==> config.mk <==
export PLATFORM = asap7
export DESIGN_NAME = int_sequencer_flat
export DESIGN_NICKNAME = d
export VERILOG_FILES = /design/src/rtl/int_sequencer_pkg.sv /design/src/rtl/int_sequencer_if.sv /design/src/rtl/int_sync.sv /design/src/rtl/int_sequencer.sv /design/src/flat_wrapper.sv
export SDC_FILE = /design/constraint.sdc
export NUM_CORES = 1
export LEC_CHECK = 0
export ABC_AREA = 1
export BUFFER_PORTS_ARGS = -buffer_cell BUFx2_ASAP7_75t_R
export CORE_MARGIN = 1
export CORE_UTILIZATION = 50
export CORNER = TC
export CTS_CLUSTER_DIAMETER = 8
export DETAILED_ROUTE_END_ITERATION = 8
export GPL_TIMING_DRIVEN = 0
export PLACE_DENSITY = 0.75
export SYNTH_ARGS = -nofsm -noshare
export SYNTH_HDL_FRONTEND = slang
export SYNTH_SLANG_ARGS = --single-unit
==> constraint.sdc <==
# times in ps, capacitances in fF
create_clock -name clk -period 375 [get_ports clk]
set_clock_uncertainty 15 [all_clocks]
set_input_delay 18.75 -clock clk [delete_from_list [all_inputs] [get_ports clk]]
set_output_delay 18.75 -clock clk [all_outputs]
set_load 1 [all_outputs]
==> src/rtl/int_sequencer_pkg.sv <==
// Shared definitions for the interrupt sequencer: FSM states, source tags,
// reserved vector values and the pending-line priority helper.
package int_sequencer_pkg;

    localparam int NIRQ_MAX  = 4;
    localparam int TRAP_MIN  = 4;
    localparam int VEC_RESET = 31;

    typedef enum logic [1:0] {
        ST_IDLE    = 2'd0,
        ST_REQ     = 2'd1,
        ST_ACK     = 2'd2,
        ST_SERVICE = 2'd3
    } state_t;

    typedef enum logic {
        SRC_IRQ  = 1'b0,
        SRC_TRAP = 1'b1
    } src_t;

    // Highest-index set bit wins; returns 0 when nothing is pending.
    function automatic logic [1:0] top_index(input logic [NIRQ_MAX-1:0] p);
        logic [1:0] idx;
        idx = 2'd0;
        for (int k = 0; k < NIRQ_MAX; k++) begin
            if (p[k]) idx = 2'(k);
        end
        return idx;
    endfunction

endpackage

==> src/rtl/int_sequencer_if.sv <==
// Exception handshake between the sequencer (master) and the core fetch stage (slave).
interface int_sequencer_if #(parameter int VEC_W = 5);

    logic             exception;
    logic [VEC_W-1:0] vector;
    logic             core_ack;

    modport master (output exception, output vector, input core_ack);
    modport slave  (input exception, input vector, output core_ack);

endinterface

==> src/rtl/int_sync.sv <==
// One interrupt line: SYNC_STAGES-deep synchroniser, active-high level out.
// With INT_EDGE_EN defined, also a one-cycle pulse on each synchronised assertion.
module int_sync #(
    parameter int SYNC_STAGES = 2
) (
    input  logic clk,
    input  logic rst,
    input  logic line_n,
`ifdef INT_EDGE_EN
    output logic fall,
`endif
    output logic level
);

    logic [SYNC_STAGES-1:0] sync_q;

    always_ff @(posedge clk) begin
        if (rst) sync_q <= '1;
        else     sync_q <= {sync_q[SYNC_STAGES-2:0], line_n};
    end

    assign level = ~sync_q[SYNC_STAGES-1];

`ifdef INT_EDGE_EN
    logic level_q;

    always_ff @(posedge clk) begin
        if (rst) level_q <= 1'b0;
        else     level_q <= level;
    end

    assign fall = level & ~level_q;
`endif

endmodule

==> src/rtl/int_sequencer.sv <==
// Exception entry/exit sequencer: IRQ pending/priority, trap arbitration, IE ownership.
// Build option INT_EDGE_EN selects edge-latched pending lines instead of level mode.
module int_sequencer
    import int_sequencer_pkg::*;
#(
    parameter int NIRQ        = 3,
    parameter int VEC_W       = 5,
    parameter int SYNC_STAGES = 2
) (
    input  logic                 clk,
    input  logic                 rst,
    input  logic [NIRQ-1:0]      oint_n,
    input  logic [VEC_W-1:0]     trap_vec,
    input  logic                 ie_set,
    input  logic                 ie_clr,
    input  logic                 reti,
    int_sequencer_if.master      core,
    output logic                 iack_n,
    output logic                 ie,
    output logic [NIRQ-1:0]      in_service,
    output logic                 double_fault
);

    state_t            state_q, state_d;
    src_t              src_q;
    logic [1:0]        line_q;
    logic [VEC_W-1:0]  vector_q;
    logic              ie_q, ie_saved_q, ie_saved_nxt;
    logic [NIRQ-1:0]   in_service_q;
    logic              double_fault_q;
    logic [NIRQ-1:0]   pending_q;
    logic [NIRQ-1:0]   level_w;
    logic [NIRQ_MAX-1:0] pend_ext;
    logic [NIRQ-1:0]   line_onehot;
    logic              trap_req, irq_req;
    logic              take_trap, take_irq;

`ifdef INT_EDGE_EN
    logic [NIRQ-1:0]   fall_w;
    logic [NIRQ-1:0]   clr_mask;
`endif

    for (genvar g = 0; g < NIRQ; g++) begin : g_sync
        int_sync #(.SYNC_STAGES(SYNC_STAGES)) u_sync (
            .clk    (clk),
            .rst    (rst),
            .line_n (oint_n[g]),
`ifdef INT_EDGE_EN
            .fall   (fall_w[g]),
`endif
            .level  (level_w[g])
        );
    end

    // The reset vector is never a legal trap target.
    assign trap_req = (trap_vec >= VEC_W'(TRAP_MIN)) && (trap_vec != VEC_W'(VEC_RESET));
    assign irq_req  = ie_q && (pending_q != '0);
    assign line_onehot = NIRQ'(1) << line_q;

    always_comb begin
        pend_ext = '0;
        pend_ext[NIRQ-1:0] = pending_q;
    end

    always_comb begin
        state_d   = state_q;
        take_trap = 1'b0;
        take_irq  = 1'b0;
        case (state_q)
            ST_IDLE: begin
                if (trap_req) begin
                    take_trap = 1'b1;
                    state_d   = ST_REQ;
                end else if (irq_req) begin
                    take_irq = 1'b1;
                    state_d  = ST_REQ;
                end
            end
            ST_REQ: begin
                if (core.core_ack)                      state_d = ST_ACK;
                else if ((src_q == SRC_IRQ) && ie_clr)  state_d = ST_IDLE;
            end
            ST_ACK:     state_d = ST_SERVICE;
            ST_SERVICE: if (reti) state_d = ST_IDLE;
            default:    state_d = ST_IDLE;
        endcase
    end

    always_ff @(posedge clk) begin
        if (rst) state_q <= ST_IDLE;
        else     state_q <= state_d;
    end

    assign ie_saved_nxt = ie_clr ? 1'b0 : (ie_set ? 1'b1 : ie_saved_q);

    always_ff @(posedge clk) begin
        if (rst) begin
            src_q          <= SRC_IRQ;
            line_q         <= 2'd0;
            vector_q       <= '0;
            ie_q           <= 1'b0;
            ie_saved_q     <= 1'b0;
            in_service_q   <= '0;
            double_fault_q <= 1'b0;
        end else begin
            if (take_trap) begin
                src_q    <= SRC_TRAP;
                vector_q <= trap_vec;
            end else if (take_irq) begin
                src_q    <= SRC_IRQ;
                line_q   <= top_index(pend_ext);
                vector_q <= VEC_W'(top_index(pend_ext)) + VEC_W'(1);
            end

            // While servicing, EI/DI edit the value that RETI will restore.
            case (state_q)
                ST_ACK: begin
                    ie_saved_q   <= ie_q;
                    ie_q         <= 1'b0;
                    in_service_q <= (src_q == SRC_IRQ) ? line_onehot : '0;
                end
                ST_SERVICE: begin
                    ie_saved_q <= ie_saved_nxt;
                    if (reti) begin
                        ie_q         <= ie_saved_nxt;
                        in_service_q <= '0;
                    end
                    if (trap_req) double_fault_q <= 1'b1;
                end
                default: begin
                    if (ie_clr)      ie_q <= 1'b0;
                    else if (ie_set) ie_q <= 1'b1;
                end
            endcase
        end
    end

`ifdef INT_EDGE_EN
    assign clr_mask = ((state_q == ST_ACK) && (src_q == SRC_IRQ)) ? line_onehot : '0;

    // A fresh edge on the line being acknowledged must survive the clear.
    always_ff @(posedge clk) begin
        if (rst) pending_q <= '0;
        else     pending_q <= (pending_q & ~clr_mask) | fall_w;
    end
`else
    always_ff @(posedge clk) begin
        if (rst) pending_q <= '0;
        else     pending_q <= level_w;
    end
`endif

    assign core.exception = (state_q == ST_REQ);
    assign core.vector    = vector_q;
    assign iack_n         = !((state_q == ST_ACK) && (src_q == SRC_IRQ));
    assign ie             = ie_q;
    assign in_service     = in_service_q;
    assign double_fault   = double_fault_q;

endmodule
==> src/flat_wrapper.sv <==
// flat-port wrapper written by rule: the top's interface ports become plain ports
module int_sequencer_flat import int_sequencer_pkg::*;
#(
    parameter int NIRQ        = 3,
    parameter int VEC_W       = 5,
    parameter int SYNC_STAGES = 2
)
  (clk, rst, oint_n, trap_vec, ie_set, ie_clr, reti, iack_n, ie, in_service, double_fault, core_exception, core_vector, core_core_ack);
  int_sequencer_if #(.VEC_W(VEC_W)) core_i ();
  input  logic clk;
  input  logic rst;
  input  logic [NIRQ-1:0] oint_n;
  input  logic [VEC_W-1:0] trap_vec;
  input  logic ie_set;
  input  logic ie_clr;
  input  logic reti;
  output logic iack_n;
  output logic ie;
  output logic [NIRQ-1:0] in_service;
  output logic double_fault;
  output wire logic [$bits(core_i.exception)-1:0] core_exception;
  output wire logic [$bits(core_i.vector)-1:0] core_vector;
  input wire logic [$bits(core_i.core_ack)-1:0] core_core_ack;
  assign core_exception = core_i.exception;
  assign core_vector = core_i.vector;
  assign core_i.core_ack = core_core_ack;
  int_sequencer #(.NIRQ(NIRQ), .VEC_W(VEC_W), .SYNC_STAGES(SYNC_STAGES)) u_core (.clk(clk), .rst(rst), .oint_n(oint_n), .trap_vec(trap_vec), .ie_set(ie_set), .ie_clr(ie_clr), .reti(reti), .core(core_i), .iack_n(iack_n), .ie(ie), .in_service(in_service), .double_fault(double_fault));
endmodule
==> asap7_excerpts/config.mk <==
# Some lines of asap7/config.mk
# A value set with ?= is a default, which the design's own settings replace.
export DONT_USE_CELLS          = *x1p*_ASAP7* *xp*_ASAP7*
export DONT_USE_CELLS          += SDF* ICG*
export IO_PLACER_H             ?= M4
export IO_PLACER_V             ?= M5
export MIN_ROUTING_LAYER       ?= M2
export MIN_CLK_ROUTING_LAYER   ?= M4
export MAX_ROUTING_LAYER       ?= M7
==> asap7_excerpts/tech.lef <==
# Some lines of asap7/lef/asap7_tech_1x_201209.lef
LAYER M2
  TYPE ROUTING ;
  DIRECTION HORIZONTAL ;
  WIDTH 0.018 ;
  PITCH 0.045 0.036 ;
END M2
LAYER M3
  TYPE ROUTING ;
  DIRECTION VERTICAL ;
  PITCH 0.036 ;
  WIDTH 0.018 ;
END M3
LAYER M4
  TYPE ROUTING ;
  DIRECTION HORIZONTAL ;
  PITCH 0.048 ;
  WIDTH 0.024 ;
END M4
LAYER M5
  TYPE ROUTING ;
  DIRECTION VERTICAL ;
  PITCH 0.048 ;
  WIDTH 0.024 ;
END M5
LAYER M6
  TYPE ROUTING ;
  DIRECTION HORIZONTAL ;
  PITCH 0.064 ;
  WIDTH 0.032 ;
END M6
LAYER M7
  TYPE ROUTING ;
  DIRECTION VERTICAL ;
  PITCH 0.064 ;
  WIDTH 0.032 ;
  TYPE ROUTING ;
  DIRECTION VERTICAL ;
END M7
# Some lines of asap7/lef/asap7sc7p5t_28_R_1x_220121a.lef
SITE asap7sc7p5t
  CLASS CORE ;
  SIZE 0.054 BY 0.270 ;
END asap7sc7p5t
==> asap7_excerpts/setRC.tcl <==
# Some lines of asap7/setRC.tcl
# kohm/um and fF/um, for estimates until the routed wires are extracted.
set_layer_rc -layer M2 -resistance 4.62311E-02 -capacitance 1.84542E-01
set_layer_rc -layer M3 -resistance 3.63251E-02 -capacitance 1.53955E-01
set_layer_rc -layer M4 -resistance 2.03083E-02 -capacitance 1.89434E-01
set_layer_rc -layer M5 -resistance 1.93005E-02 -capacitance 1.71593E-01
set_layer_rc -layer M6 -resistance 1.18619E-02 -capacitance 1.76146E-01
set_layer_rc -layer M7 -resistance 1.25311E-02 -capacitance 1.47030E-01
set_wire_rc -signal -resistance 3.23151E-02 -capacitance 1.73323E-01
set_wire_rc -clock -resistance 5.13971E-02 -capacitance 1.44549E-01
==> asap7_excerpts/cells.lib <==
/* Parts of the Liberty data used for synthesis and timing (excerpt, values as in the source).
   Cells: for some kinds of gate, the type with the most instances after synthesis of the first run.
   It also covers part of the worst setup path after synthesis of the first run. Delay tables are
   given for some arcs of that path, cut to the rows and columns near its slews and loads. Of an
   arc's conditions, only those that set its delay on the path are kept. Units and nominal
   conditions, the same in each file, are given once. Everything else is left out. */
/* asap7/lib/NLDM/asap7sc7p5t_AO_RVT_TT_nldm_211120.lib.gz */
library (asap7sc7p5t_AO_RVT_TT_nldm_211120) {
  delay_model : table_lookup;
  capacitive_load_unit (1,ff);
  leakage_power_unit : "1pW";
  time_unit : "1ps";
  voltage_unit : "1V";
  input_threshold_pct_fall : 50;
  input_threshold_pct_rise : 50;
  nom_temperature : 25;
  nom_voltage : 0.7;
  output_threshold_pct_fall : 50;
  output_threshold_pct_rise : 50;
  slew_lower_threshold_pct_fall : 10;
  slew_lower_threshold_pct_rise : 10;
  slew_upper_threshold_pct_fall : 90;
  slew_upper_threshold_pct_rise : 90;
  operating_conditions (PVT_0P7V_25C) {
    process : 1;
    temperature : 25;
    voltage : 0.7;
  }
  lu_table_template (delay_template_7x7_x1) {
    variable_1 : input_net_transition;
    variable_2 : total_output_net_capacitance;
  }
  cell (AOI21x1_ASAP7_75t_R) {
    area : 0.11664;
    leakage_power () {
      value : 126.959;
    }
    pin (Y) {
      direction : output;
      function : "(!A1 * !B) + (!A2 * !B)";
      max_capacitance : 23.04;
      timing () {
        related_pin : "B";
        timing_sense : negative_unate;
        timing_type : combinational;
        when : "(A1 * !A2)";
        cell_fall (delay_template_7x7_x1) {
          index_1 ("40, 80");
          index_2 ("5.76, 11.52, 23.04");
          values ( \
            "31.7754, 45.9512, 73.7929", \
            "42.687, 60.04, 88.3349" \
          );
        }
      }
    }
    pin (A1) {
      direction : input;
      capacitance : 1.11252;
      rise_capacitance : 1.09883;
      fall_capacitance : 1.11252;
    }
    pin (A2) {
      direction : input;
      capacitance : 0.963289;
      rise_capacitance : 0.963289;
      fall_capacitance : 0.962465;
    }
    pin (B) {
      direction : input;
      capacitance : 1.13437;
      rise_capacitance : 1.13437;
      fall_capacitance : 1.1324;
    }
  }
}
/* asap7/lib/NLDM/asap7sc7p5t_INVBUF_RVT_TT_nldm_220122.lib.gz */
library (asap7sc7p5t_INVBUF_RVT_TT_nldm_211120) {
  lu_table_template (delay_template_7x7_x1) {
    variable_1 : input_net_transition;
    variable_2 : total_output_net_capacitance;
  }
  cell (INVx1_ASAP7_75t_R) {
    area : 0.04374;
    leakage_power () {
      value : 51.1588;
    }
    pin (Y) {
      direction : output;
      function : "!A";
      max_capacitance : 46.08;
      timing () {
        related_pin : "A";
        timing_sense : negative_unate;
        timing_type : combinational;
        cell_rise (delay_template_7x7_x1) {
          index_1 ("10, 20");
          index_2 ("2.88, 5.76, 11.52");
          values ( \
            "17.3129, 28.738, 51.4415", \
            "21.1646, 32.4575, 55.0418" \
          );
        }
      }
    }
    pin (A) {
      direction : input;
      capacitance : 0.619928;
      rise_capacitance : 0.619928;
      fall_capacitance : 0.619647;
    }
  }
  cell (INVx4_ASAP7_75t_R) {
    area : 0.08748;
    pin (Y) {
      direction : output;
      function : "!A";
      max_capacitance : 184.32;
      timing () {
        related_pin : "A";
        timing_sense : negative_unate;
        timing_type : combinational;
        cell_rise (delay_template_7x7_x1) {
          index_1 ("40, 80");
          index_2 ("2.88, 5.76, 11.52");
          values ( \
            "14.9641, 20.2065, 28.0286", \
            "20.1329, 27.3178, 38.2356" \
          );
        }
      }
    }
    pin (A) {
      direction : input;
      capacitance : 2.33645;
      rise_capacitance : 2.3361;
      fall_capacitance : 2.33645;
    }
  }
}
/* asap7/lib/NLDM/asap7sc7p5t_SEQ_RVT_TT_nldm_220123.lib */
library (asap7sc7p5t_SEQ_RVT_TT_nldm_220123) {
  lu_table_template (delay_template_7x7) {
    variable_1 : input_net_transition;
    variable_2 : total_output_net_capacitance;
  }
  cell (DFFHQNx1_ASAP7_75t_R) {
    area : 0.2916;
    leakage_power () {
      value : 229.737;
    }
    pin (QN) {
      direction : output;
      function : "IQN";
      max_capacitance : 46.08;
      timing () {
        related_pin : "CLK";
        timing_sense : non_unate;
        timing_type : rising_edge;
        cell_fall (delay_template_7x7) {
          index_1 ("5, 10");
          index_2 ("2.88, 5.76");
          values ( \
            "58.9449, 71.3712", \
            "60.6831, 73.1098" \
          );
        }
      }
    }
    pin (CLK) {
      direction : input;
      capacitance : 0.474736;
      rise_capacitance : 0.474467;
      fall_capacitance : 0.474736;
    }
    pin (D) {
      direction : input;
      capacitance : 0.558822;
      rise_capacitance : 0.558822;
      fall_capacitance : 0.555706;
    }
    ff (IQN,IQNN) {
      clocked_on : "CLK";
      next_state : "!D";
    }
  }
}
/* asap7/lib/NLDM/asap7sc7p5t_SIMPLE_RVT_TT_nldm_211120.lib.gz */
library (asap7sc7p5t_SIMPLE_RVT_TT_nldm_211120) {
  lu_table_template (delay_template_7x7_x1) {
    variable_1 : input_net_transition;
    variable_2 : total_output_net_capacitance;
  }
  cell (AND2x4_ASAP7_75t_R) {
    area : 0.1458;
    pin (Y) {
      direction : output;
      function : "(A * B)";
      max_capacitance : 184.32;
      timing () {
        related_pin : "A";
        timing_sense : positive_unate;
        timing_type : combinational;
        cell_fall (delay_template_7x7_x1) {
          index_1 ("40, 80, 160");
          index_2 ("2.88, 5.76");
          values ( \
            "31.4456, 34.5488", \
            "40.9609, 44.3947", \
            "54.641, 58.378" \
          );
        }
      }
    }
    pin (A) {
      direction : input;
      capacitance : 1.02282;
      rise_capacitance : 1.02282;
      fall_capacitance : 1.00014;
    }
    pin (B) {
      direction : input;
      capacitance : 0.986417;
      rise_capacitance : 0.98545;
      fall_capacitance : 0.986417;
    }
  }
  cell (NAND2x1_ASAP7_75t_R) {
    area : 0.08748;
    leakage_power () {
      value : 91.2355;
    }
    pin (Y) {
      direction : output;
      function : "(!A) + (!B)";
      max_capacitance : 46.08;
      timing () {
        related_pin : "B";
        timing_sense : negative_unate;
        timing_type : combinational;
        cell_fall (delay_template_7x7_x1) {
          index_1 ("10, 20, 40");
          index_2 ("0.72, 1.44");
          values ( \
            "8.14373, 10.2745", \
            "10.2158, 13.1088", \
            "12.9037, 16.8992" \
          );
        }
      }
    }
    pin (A) {
      direction : input;
      capacitance : 0.990183;
      rise_capacitance : 0.990183;
      fall_capacitance : 0.953971;
    }
    pin (B) {
      direction : input;
      capacitance : 0.990331;
      rise_capacitance : 0.988843;
      fall_capacitance : 0.990331;
    }
  }
  cell (NOR2x1_ASAP7_75t_R) {
    area : 0.08748;
    leakage_power () {
      value : 82.0628;
    }
    pin (Y) {
      direction : output;
      function : "(!A * !B)";
      max_capacitance : 46.08;
    }
    pin (A) {
      direction : input;
      capacitance : 1.00136;
      rise_capacitance : 0.963743;
      fall_capacitance : 1.00136;
    }
    pin (B) {
      direction : input;
      capacitance : 1.01718;
      rise_capacitance : 1.01718;
      fall_capacitance : 1.01471;
    }
  }
}
## Word level (Yosys, flattened, before mapping)

Cells that the tools add are included.

- Register bits after elaboration: 25
- Bits in latches: 0
- RAM bits: 0
- Memory bits (read-only): 0
- Input bits: 14
- Logic and storage cells: 72
- Memories: 0

- Add/sub/neg operators: 1
- Multiply operators: 0
- Divide/modulo/power cells: 0
- Order comparisons: 1
- Eq/ne operators: 7
- Shift-type cells: 1
- Multiplexer cells: 30
- Bitwise gates (word level): 5
- Reductions and logical operators: 15

Operators by type and width:

| cell | number |
|---|---|
| 2-bit 2-to-1 mux | 9 |
| 1-bit 2-to-1 mux | 13 |
| 5-bit 2-to-1 mux | 2 |
| 2-bit one-hot mux with 4 select lines | 1 |
| 2-bit AND reduction | 4 |
| 3-bit 2-to-1 mux | 2 |
| 3-bit by 1-bit != test with 1-bit output, second input constant | 2 |
| 3-bit one-hot mux with 2 select lines | 1 |
| 5-bit by 3-bit greater-or-equal comparator with 1-bit output, second input constant | 1 |
| 5-bit != test, second input constant | 1 |
| 1-bit inverter | 5 |
| 2-bit equality test, second input constant | 2 |
| 1-bit logical AND | 4 |
| 1-bit one-hot mux with 2 select lines | 2 |
| 2-bit nonzero test | 2 |
| 4-bit nonzero test | 1 |
| 2-bit by 1-bit adder with 3-bit output, second input constant | 1 |
| 3-bit AND reduction | 1 |
| 3-bit nonzero test | 1 |
| 1-bit by 2-bit << shifter with 3-bit output, first input constant | 1 |
| 2-bit by 1-bit equality test with 1-bit output, second input constant | 1 |
| 2-bit logical NOT | 1 |
| 2-bit != test, second input constant | 1 |
| 1-bit logical NOT | 1 |

## Longest topological paths before layout

Gate-level depths: netlist of the first run.

- Depth after elaboration: 11
- Depth in mapped cells: 8
- Depth with buffers taken out: 7

## By module

From an unflattened synthesis of the first run, not the netlist that was laid out.

- Cells, all modules: 147
- Area total of the unflattened synthesis: 18.517 um2

By module, submodules not included:

| module | times used | cells an instance | area each (um2) | seq. area each (um2) |
|---|---|---|---|---|
| int_sequencer | 1 | 129 | 15.586 | 5.540 |
| int_sync | 3 | 6 | 0.977 | 0.583 |

## Worst setup path after synthesis of the first run

No wires, ideal clock.

- Path type: reg-to-reg
- From: reg u_core.state_q[0]
- To: reg u_core.vector_q[2], in the netlist u_core.core.vector[2]
- Setup time: 21.4 ps
- Arrival time: 194.7 ps
- Required time: 338.6 ps
- Slack: 143.9 ps
- Cell stages (with the launch flop): 7
- Buffers on the path: 0
- Path through: DFFHQNx1 -> AND2x4 -> INVx1 -> AOI21x1 -> INVx4 -> NAND2x1 -> AOI21x1

- Cells in the longest elaborated chain, start to end: 3
- Elaborated cells between the ends (all ways): 5

Ends and longest elaborated chain:

| element | RTL line | source |
|---|---|---|
| from (decl) | int_sequencer.sv:24 | `state_t state_q, state_d;` |
| from (signal assigned) | int_sequencer.sv:91 | `else state_q <= state_d;` |
| 2-bit logical NOT * | int_sequencer.sv:69 | `case (state_q)` |
| 1-bit 2-to-1 mux | int_sequencer.sv:69 |  |
| 5-bit 2-to-1 mux / 2-bit nonzero test (equally long branches) | -- |  |
| to (signal assigned) | int_sequencer.sv:108 | `vector_q <= trap_vec;` |
| to (signal assigned) | int_sequencer.sv:112 | `vector_q <= VEC_W'(top_index(pend_ext)) + VEC_W'(1);` |
| to (decl) | int_sequencer.sv:27 | `logic [VEC_W-1:0] vector_q;` |

Mark *: on every way between the ends. The rest lies on a longest branch, timed or not.
A chain may end at the register's enable or synchronous reset.

## Worst setup path after layout of the first run

- From: reg u_core.state_q[0]
- To: reg u_core.ie_q, in the netlist u_core.ie

- Cells in the longest elaborated chain, start to end: 3
- Elaborated cells between the ends (all ways): 6

Ends and longest elaborated chain:

| element | RTL line | source |
|---|---|---|
| 2-bit equality test | int_sequencer.sv:116 | `case (state_q)` |
| 4-bit nonzero test (no source line) / 2-bit != test (equally long branches) | -- |  |
| 2-bit AND reduction (no source line) | -- |  |
| to (signal assigned) | int_sequencer.sv:125 | `ie_q <= ie_saved_nxt;` |
| to (decl) | int_sequencer.sv:28 | `logic ie_q, ie_saved_q, ie_saved_nxt;` |

Several ways; a longest one is shown, not always the timed one.

## Use of the excerpt's cells after synthesis of the first run

Cells by type:

| cell type | number | area (um2) |
|---|---|---|
| INVx1 | 26 | 1.137 |
| DFFHQNx1 | 25 | 7.290 |
| NAND2x1 | 17 | 1.487 |
| AOI21x1 | 13 | 1.516 |
| NOR2x1 | 11 | 0.962 |
| AND2x4 | 1 | 0.146 |
| INVx4 | 1 | 0.087 |
| other types (19) | 48 | 5.293 |
| total | 142 | 17.919 |

## Cell delays on the worst setup path before layout of the first run

No wires, ideal clock.

- Path type: reg-to-reg
- Clock arrival at the launching flip-flop: 0.0 ps

Arc by arc:

| cell type | arc | transitions | input slew (ps) | load capacitance (fF) | cell delay (ps) |
|---|---|---|---|---|---|
| DFFHQNx1 | CLK -> QN | rise -> fall | 0.0 | 4.18 | 62.8 |
| AND2x4 | A -> Y | fall -> fall | 43.2 | 4.59 | 34.1 |
| INVx1 | A -> Y | fall -> rise | 13.5 | 4.46 | 24.9 |
| AOI21x1 | B -> Y | rise -> fall | 41.5 | 6.47 | 33.9 |
| INVx4 | A -> Y | fall -> rise | 50.9 | 2.97 | 16.5 |
| NAND2x1 | B -> Y | rise -> fall | 18.8 | 0.96 | 10.9 |
| AOI21x1 | A2 -> Y | fall -> rise | 12.4 | 0.56 | 11.6 |

- Arrival time: 194.7 ps
- Required time: 338.6 ps
- Slack: 143.9 ps

==> impl_results.md, run 1 <==
- Nets: 212
- FILL cells: 189
- Relative slew slack: 0.777
- N_diodes: 0
- Cts bufs inserted: 3
- Crit-path most repeated cell: BUFx2
- Pre-Repair DR Iteration Count: 2
- WL per Instance: 1.16 microns
- Max-slew violations: 0
- Fmax: 3.56 GHz
- Yosys top cell by area: DFFHQNx1
- DRC Markers: 0
- Worst hold slack: 4.35 ps
- Post-route antenna net violation count: 0
- Leak: 19.3 nW
- Layout area overhead: 29.5%
- Die X: 7.99 microns
- Worst min path class: primary input to register
- Measured slew at the worst slew-check pin: 71.3 ps
- Number of global-route vias before repair: 1281
- Vias: 1254
- Dominant synthesized flop cell: DFFHQNx1
- Clock Path Buffers: 2
- Total negative slack: 0 ps
- Worst Path Max Fanout: 5
- Core Rows: 21
- RSZ-0062 raised after global routing: false
- CP top delay family: flip-flops
- Worst-Skew Late Latency: 51 ps
- Total Wirelength: 277 microns
- Sink Count: 25
- Input/output buffers: 22
- Critical Path Max Stage Delay: 78 ps
- Slowest library cell on the worst path: DFFHQNx1
- Cell count after synthesis: 142
- Die height: 7.99 microns
- CTS Root Cell: BUFx2
- Top cells by area, synth: DFFHQNx1 41%, AOI21x1 8.5%, NAND2x1 8.3%, INVx1 6.3%, NOR2x1 5.4%
- Worst EP arrival: 307 ps
- Share of cells above drive strength 1: 0.416
- Final global-route overflow total: 0
- Total of max-cap violations: 0
- Post-Syn Area: 17.9 sq um
- Number of setup buffers added after CTS: 0
- Post-Syn Area per Cell: 0.126 sq um
- 1st-iter DRT viols: 9
- Full die area: 63.8 sq um
- I/O pin total: 26
- DP Wirelength: 210 microns
- Ys Warns: 1
- Synth Register Bits: 25
- Via density: 5.25
- Endpoint class of the critical path: register
- Pin count of the biggest net entering global routing: 17
- CTS tree: done
- Worst VDD drop: 2.52 mV
- Worst-path cell chain: NOR2x1 > NAND2x1 > INVx1 > AO21x1 > AOI21x1 > BUFx2 > OA21x2 > BUFx2
- Setup crit start kind: register
- PD cells: 7210 mW/mm^2
- CTS clk-pin slew, worst paths: 45 ps
- # setup viols final: 0
- Initial Util: 0.532
- Core Area: 33.7 sq um
- Final hold vios: 0
- Ys async rst share: 0
- First-pass GRT wire length: 505 microns
- Setup WS post-layout: 94.5 ps
- Final period util: 0.748
- H-tree depth: 1
- Synth top area share: 0.407
- Post-route minimum period: 281 ps
- CP Data Required Time: 402 ps
- Synth Net Count: 156
- Place WS: 132 ps
- Global Route Usage Sum: 0.0586
- GPL Wtd Cong: 0.486
- Seq/Total Area, Yosys: 0.407
- Crit Path Category: register to register
- Status: completed
- Yosys cell types: 26
- CP bufs+invs: 3
==> cell usage in the layout, fill, tap and decap left out <==
master,instances
NAND2x1,17
NAND3x1,2
AO22x1,3
BUFx6f,2
NOR2x2,1
INVx4,1
OR2x2,3
INVx6,1
AOI21x1,13
OA21x2,3
AND2x4,1
NAND2x2,1
BUFx3,1
NOR2x1,11
AND3x1,2
INVx1,26
AOI211x1,1
AND4x1,1
OA211x2,2
INVx2,1
DFFHQNx1,25
INVx8,1
AND2x2,8
OAI21x1,8
AO21x1,4
NOR3x1,2
BUFx2,56
==> registers in the layout (all words and copies together) (netlist names) <==
register	cells
u_core.g_sync.u_sync.sync_q	6
u_core.core.vector	5
u_core.in_service	3
u_core.pending_q	3
u_core.line_q	2
u_core.state_q	2
u_core.double_fault	1
u_core.ie	1
u_core.ie_saved_q	1
u_core.src_q	1
==> cell type report <==
type	instances	area (sq um)	area share
sequential	25	7.29	0.314
multi-input combinational	83	8.68	0.374
timing repair buffer	51	3.72	0.160
inverter	29	1.43	0.0616
clock inverter	1	0.117	0.00503
buffer	5	0.525	0.0226
tap	42	1.22	0.0528
clock buffer	3	0.219	0.00943
==> worst reg2reg max path, stage by stage (launching register included) <==
cell and delay (ps):
DFFHQNx1 78, NOR2x1 34, NAND2x1 25, INVx1 20, AO21x1 30, AOI21x1 13, BUFx2 20, OA21x2 20
BUFx2 17
==> report_power, final <==
group	internal (mW)	switching, mW
sequential	0.0844	0.00273
combinational	0.0200	0.0239
clock	0.0103	0.0258
total	0.115	0.0524
==> cells in the mapped netlist (all sizes together), types with 3 or more instances <==
master / instances
DFFHQN: 25
NOR2: 12
BUF: 5
NAND2: 18
AOI21: 13
OAI21: 8
AO21: 4
INV: 29
OA21: 3
OR2: 3
AND2: 9
AO22: 3
==> timing repair <==
item                      CTS  global route
hold buffers               29             0
gates resized for setup     0             0
hold endpoints to repair   12             0
==> worst paths after layout <==
| check | start | to | slack, ps | depth (start not counted) |
|---|---|---|---|---|
| worst max-delay path | u_core.state_q[0] | u_core.ie | 94 | 8 |
| worst min-delay path | core_core_ack | u_core.state_q[1] | 4 | 4 |
| worst max register to register | u_core.state_q[0] | u_core.ie | 94 | 8 |
| worst min register to register | u_core.g_sync[0].u_sync.sync_q[0] | u_core.g_sync[0].u_sync.sync_q[1] | 30 | 1 |
==> layer usage <==
metal / vias to the layer above / wire length [microns] / track usage
M7: - / 0 / 0
M6: 0 / 0 / 0
M5: 0 / 15 / 0.0199
M4: 16 / 18 / 0.0272
M3: 44 / 135 / 0.123
M2: 645 / 107 / 0.115
M1: 549 / - / -
==> metrics by stage <==
stage          power [mW]  instance area, sq um  instances   util
2_1_floorplan       0.120                  17.9        142      -
3_3_place_gp        0.129                  20.7        206  0.616
3_5_place_dp        0.129                  20.7        206  0.616
4_1_cts             0.168                  23.2        239  0.689
5_1_grt             0.173                  23.2        239  0.689
6_report            0.167                  23.2        239  0.689
==> logic make-up (layout without fill, tap and decap cells) <==
kind of cell	after synthesis	in the layout	synth area share
AND/OR/NAND/NOR	49	49	0.266
buffers and inverters	34	89	0.109
flip-flops	25	25	0.407
AO/OA/AOI/OAI	34	34	0.218
Note: power is estimated with default switching activity, not from simulation.
==> inputs of run 2 (changes only) <==
--- a/config.mk
+++ b/config.mk
@@ -13,7 +13,7 @@
 export CTS_CLUSTER_DIAMETER = 8
 export DETAILED_ROUTE_END_ITERATION = 8
 export GPL_TIMING_DRIVEN = 0
-export PLACE_DENSITY = 0.75
+export PLACE_DENSITY = 0.78
 export SYNTH_ARGS = -nofsm -noshare
 export SYNTH_HDL_FRONTEND = slang
 export SYNTH_SLANG_ARGS = --single-unit
==> constraint.sdc (replaced) <==
# times in ps, capacitances in fF
create_clock -name clk -period 230 [get_ports clk]
set_clock_uncertainty 15 [all_clocks]
set_input_delay 11.5 -clock clk [delete_from_list [all_inputs] [get_ports clk]]
set_output_delay 11.5 -clock clk [all_outputs]
set_load 1 [all_outputs]
==> impl_results.md, run 2 (same netlist as run 1, synthesis figures left out) <==
- Initial Util: 0.532 (unchanged)
- Max-slew violations: 0 (unchanged)
- Status: complete, but fails checks
- Setup crit start kind: register
- N_diodes: 0 (unchanged)
- Pre-Repair DR Iteration Count: 2 (unchanged)
- WL per Instance: 1.30 microns (+12%)
- M3 wire len: 164 microns (+21%)
- Final global-route overflow total: 0 (unchanged)
- Most frequent cells in the layout: 57 x BUFx2, 25 x DFFHQNx1, 23 x INVx1
- Relative slew slack: 0.778 (about the same)
- Worst min path class: primary input to register
- Worst Path Max Fanout: 5 (unchanged)
- Sink Count: 25 (unchanged)
- Min-delay src: trap_vec[0]
- WL M2: 118 microns (+10%)
- First-pass GRT wire length: 556 microns (+10%)
- Leak: 21.5 nW (+11%)
- Most common cell after layout, fill and taps aside: BUFx2
- RSZ-0062 raised after global routing: true
- M4 WL post-DR: 24 microns (+33%)
- Post-route minimum period: 230 ps (-50.5 ps)
- Number of global-route vias before repair: 1375 (+7.3%)
- CP Data Required Time: 253 ps (-149 ps)
- Max reg flops: 6 (unchanged)
- Clock Path Buffers: 2 (unchanged)
- Pin count of the biggest net entering global routing: 17 (unchanged)
- CTS clk-pin slew, worst paths: 46 ps (about the same)
- Worst-Skew Late Latency: 53 ps (about the same)
- Final hold vios: 0 (unchanged)
- Measured slew at the worst slew-check pin: 71.1 ps (-0.123 ps)
- Final period util: 1.00 (+0.252)
- Fmax: 4.35 GHz (+22%)
- Biggest register: u_core.g_sync.u_sync.sync_q
- FILL cells: 161 (-15%)
- PD cells: 11600 mW/mm^2 (+61%)
- CTS tree: done
- Core Rows: 21 (unchanged)
- Total Wirelength: 327 microns (+18%)
- Total of max-cap violations: 0 (unchanged)
- Cts bufs inserted: 3 (unchanged)
- H-tree depth: 1 (unchanged)
- Violated checks: negative setup slack
- Endpoint class of the critical path: register
- Via density: 5.29 (+0.91%)
- DP Wirelength: 216 microns (+3.1%)
- Crit Path Category: register to register
- Worst Setup SP: u_core.state_q[0]
- Layout area overhead: 37.9%
- Full die area: 63.8 sq um (unchanged)
- GPL Wtd Cong: 0.481 (-1.0%)
- Die height: 7.99 microns (unchanged)
- CTS Root Cell: BUFx2
- Setup WS post-layout: -0.0611 ps (-94.5 ps)
- Nets: 224 (+5.7%)
- Pwr Total: 0.287 mW (+71%)
- Vias: 1329 (+6.0%)
- I/O pin total: 26 (unchanged)
- Post-route antenna net violation count: 0 (unchanged)
- Place WS: -13.8 ps (-146 ps)
- Reg2reg start: u_core.state_q[0]
- Die X: 7.99 microns (unchanged)
- Worst VDD drop: 3.78 mV (+50%)
- Share of cells above drive strength 1: 0.493 (+0.0766)
- Input/output buffers: 22 (unchanged)
- Global Route Usage Sum: 0.0658 (+0.00725)
- Worst EP arrival: 253 ps (-54 ps)
- DRC Markers: 0 (unchanged)
- # setup viols final: 1 (+1)
- Core Area: 33.7 sq um (unchanged)
- 1st-iter DRT viols: 16 (+7)
-- run 2: metal layers --
| layer | track usage | vias to the layer above | share of wire |
|---|---|---|---|
| M4 | 0.0279 | 20 | 0.073 |
| M1 | - | 573 | - |
| M2 | 0.134 | 676 | 0.36 |
| M6 | 0 | 0 | 0 |
| M3 | 0.134 | 60 | 0.50 |
| M7 | 0 | - | 0 |
| M5 | 0.0259 | 0 | 0.061 |
-- run 2: final timing paths --
path / cells after the start / endpoint / slack (ps)
worst max-delay path: 7 / u_core.core.vector[3] / -0.06
worst min-delay path: 6 / u_core.core.vector[0] / 1
worst max register to register: 7 / u_core.core.vector[3] / -0.06
worst min register to register: 1 / u_core.g_sync[1].u_sync.sync_q[1] / 30
-- run 2: cell type report --
class | instances | area [sq um] | area share
multi-input cells | 83 | 9.03 | 0.365
flip-flops and latches | 25 | 7.29 | 0.295
repair buffers | 63 | 4.81 | 0.195
inverters | 29 | 1.50 | 0.0608
well taps | 42 | 1.22 | 0.0496
plain buffers | 5 | 0.525 | 0.0212
clock buffers | 3 | 0.219 | 0.00885
clock inverters | 1 | 0.117 | 0.00472
-- run 2: metrics by stage --
stage | std cells | area (sq um) | hold slack (ps) | utilization | TNS [ps]
finish | 251 | 24.7 | 1.47 | 0.734 | -0.0611
global route | 251 | 24.7 | 3.74 | 0.734 | -19.2
CTS | 243 | 23.8 | 0.305 | 0.706 | -1.01
detailed placement | 206 | 20.8 | 23.1 | 0.616 | -13.8
global placement | 206 | 20.8 | 23.0 | 0.616 | -10.6
floorplan | 142 | 17.9 | 6.53 | - | 0
-- run 2: worst max-delay path: stages, from the launching register on --
cell	delay (ps)
DFFHQNx1	72
BUFx6f	27
AND2x4	24
INVx4	10
AOI21x1	20
INVx4	22
NAND2x2	10
AOI21x1	12
-- run 2: where the power goes --
group	leakage, nW	total (mW)	switching [mW]	internal [mW]
sequential	5.57	0.142	0.00416	0.138
clock	0.358	0.0599	0.0431	0.0168
combinational	15.6	0.0848	0.0449	0.0399
total	21.5	0.287	0.0921	0.194
-- run 2: what timing repair did --
| action | in CTS | in global routing |
|---|---|---|
| setup buffers | 4 | 7 |
| hold endpoints to repair | 13 | 1 |
| hold buffers | 29 | 1 |
| setup endpoints to repair | 7 | 8 |
| pin swaps | 2 | 4 |
| gates resized for setup | 4 | 6 |
==> inputs of run 3 (changes only) <==
--- a/config.mk
+++ b/config.mk
@@ -7,6 +7,7 @@
 export LEC_CHECK = 0
 export ABC_AREA = 1
 export BUFFER_PORTS_ARGS = -buffer_cell BUFx2_ASAP7_75t_R
+export CORE_ASPECT_RATIO = 0.5
 export CORE_MARGIN = 1
 export CORE_UTILIZATION = 50
 export CORNER = TC
==> impl_results.md, run 3 (same netlist as run 1, synthesis figures left out) <==
- Worst R2R Path Depth: 6 (-1)
- GPL Wtd Cong: 0.514 (+6.9%)
- Max reg flops: 6 (unchanged)
- Number of global-route vias before repair: 1280 (-6.9%)
- Measured slew at the worst slew-check pin: 71.3 ps (+0.131 ps)
- Max-slew violations: 0 (unchanged)
- Total Wirelength: 307 microns (-6.1%)
- Worst EP arrival: 247 ps (-6 ps)
- Setup WS post-layout: 4.38 ps (+4.44 ps)
- Most frequent cells in the layout: 55 x BUFx2, 25 x DFFHQNx1, 23 x INVx1
- N_diodes: 0 (unchanged)
- Die X: 10.5 microns (+31%)
- # setup viols final: 0 (-1)
- Layout area overhead: 32.5%
- CTS tree: done
- Core Area: 34.1 sq um (+1.3%)
- Register Area: 7.29 sq um (unchanged)
- Nets: 218 (-2.7%)
- DP Wirelength: 211 microns (-2.3%)
- Cts bufs inserted: 3 (unchanged)
- Vias: 1271 (-4.4%)
- Total of max-cap violations: 0 (unchanged)
- Post-route antenna net violation count: 0 (unchanged)
- PD cells: 12300 mW/mm^2 (+6.4%)
- Design area: 23.7 sq um (-4.0%)
- Via density: 5.45 (+3.0%)
- Global Route Usage Sum: 0.0624 (-0.00345)
- Area of the multi-input gates: 8.79 sq um (-2.6%)
- CP Data Required Time: 252 ps (about the same)
- Post-route minimum period: 226 ps (-4.44 ps)
- Input/output buffers: 22 (unchanged)
- Crit Path Category: register to register
- Final Util: 0.696 (-0.0380)
- Status: completed
- Worst min path class: primary input to register
- Initial Util: 0.525 (-0.00681)
- Most common cell after layout, fill and taps aside: BUFx2
- Worst VDD drop: 3.91 mV (+3.4%)
- Pin count of the biggest net entering global routing: 15 (-2)
- Clock Path Buffers: 2 (unchanged)
- H-tree depth: 1 (unchanged)
- Setup crit start kind: register
- Worst-Skew Late Latency: 50 ps (-3 ps)
- Share of cells above drive strength 1: 0.458 (-0.0347)
- Final hold vios: 0 (unchanged)
- DRC Markers: 0 (unchanged)
- DP Area: 20.4 sq um (-1.7%)
- Worst Path Max Fanout: 5 (unchanged)
- WL per Instance: 1.32 microns (+1.1%)
- Place WS: -13.4 ps (+0.349 ps)
- Leak: 20.6 nW (-4.3%)
- Biggest register: u_core.g_sync.u_sync.sync_q
- Critical R2R Capture: u_core.core.vector[0]
- Reg2reg start: u_core.state_q[0]
- First-pass GRT wire length: 507 microns (-8.8%)
- I/O pin total: 26 (unchanged)
- Endpoint class of the critical path: register
- Final global-route overflow total: 0 (unchanged)
- Worst Setup SP: u_core.state_q[0]
- RSZ-0062 raised after global routing: true
- FF-to-FF setup slack: 4 ps (+4 ps)
- CTS clk-pin slew, worst paths: 42 ps (-3 ps)
- CTS Root Cell: BUFx2
- Final period util: 0.981 (-0.0193)
- Worst setup path endpoint: u_core.core.vector[0]
- FILL cells: 186 (+16%)
- Pre-Repair DR Iteration Count: 2 (unchanged)
- Relative slew slack: 0.777 (about the same)
- 1st-iter DRT viols: 14 (-2)
- Full die area: 65.2 sq um (+2.3%)
- Fmax: 4.43 GHz (+2.0%)
- Core Rows: 15 (-29%)
- Sink Count: 25 (unchanged)
- Die height: 6.23 microns (-22%)
- WHS Path Cells: 4 (-2)
run 3: cell types whose count changed in the layout (fill, tap and decap cells not counted), sizes merged:
cell	delta
BUF	-5
INV	-1
run 3: where the power goes:
part	internal, mW	switching (mW)	leakage, nW
logic	0.0379	0.0427	14.5
clock network	0.0318	0.0390	0.512
registers	0.138	0.00382	5.57
total	0.207	0.0855	20.6
run 3: cell type report:
cell class,count,share of cell area
buffer,5,0.0221
clock buffer,4,0.0178
inverter,29,0.0639
multi-input combinational,83,0.370
sequential,25,0.307
tap,30,0.0369
timing repair buffer,57,0.182
run 3: critical path, cell delays in order, from the launching register on:
cell      delay [ps]
DFFHQNx1          65
BUFx6f            24
AND2x4            25
INVx4             12
AOI21x1           34
OAI21x1           19
AOI21x1           16
run 3: worst min path at each step:
stage	startpoint	endpoint	slack, ps
6_report	rst	u_core.core.vector[2]	1
5_1_grt	rst	u_core.g_sync[1].u_sync.sync_q[0]	0.2
4_1_cts	trap_vec[2]	u_core.core.vector[2]	0.4
3_5_place_dp	oint_n[0]	u_core.g_sync[0].u_sync.sync_q[0]	23
3_3_place_gp	oint_n[1]	u_core.g_sync[1].u_sync.sync_q[0]	23
2_1_floorplan	trap_vec[4]	u_core.core.vector[4]	7
run 3: metrics by stage:
step / TNS [ps] / hold slack [ps] / std cells / power (mW)
2_1_floorplan: 0 / 6.53 / 142 / 0.197
3_3_place_gp: -8.19 / 22.9 / 194 / 0.210
3_5_place_dp: -13.4 / 22.9 / 194 / 0.211
4_1_cts: -6.89 / 0.396 / 229 / 0.290
5_1_grt: -1.29 / 0.230 / 233 / 0.302
6_report: 0 / 1.22 / 233 / 0.293
run 3: timing repair:
action,CTS,global route
pin swaps,1,1
setup endpoints to repair,7,8
hold endpoints to repair,13,2
setup buffers,4,2
hold buffers,27,2
resized for setup,3,5
run 3: metal layers:
layer | track usage | vias to the layer above | wire, microns
M1 | - | 561 | -
M3 | 0.126 | 56 | 138
M5 | 0.0208 | 0 | 15
M2 | 0.126 | 637 | 121
M4 | 0.0320 | 17 | 32
M6 | 0 | 0 | 0
M7 | 0 | - | 0
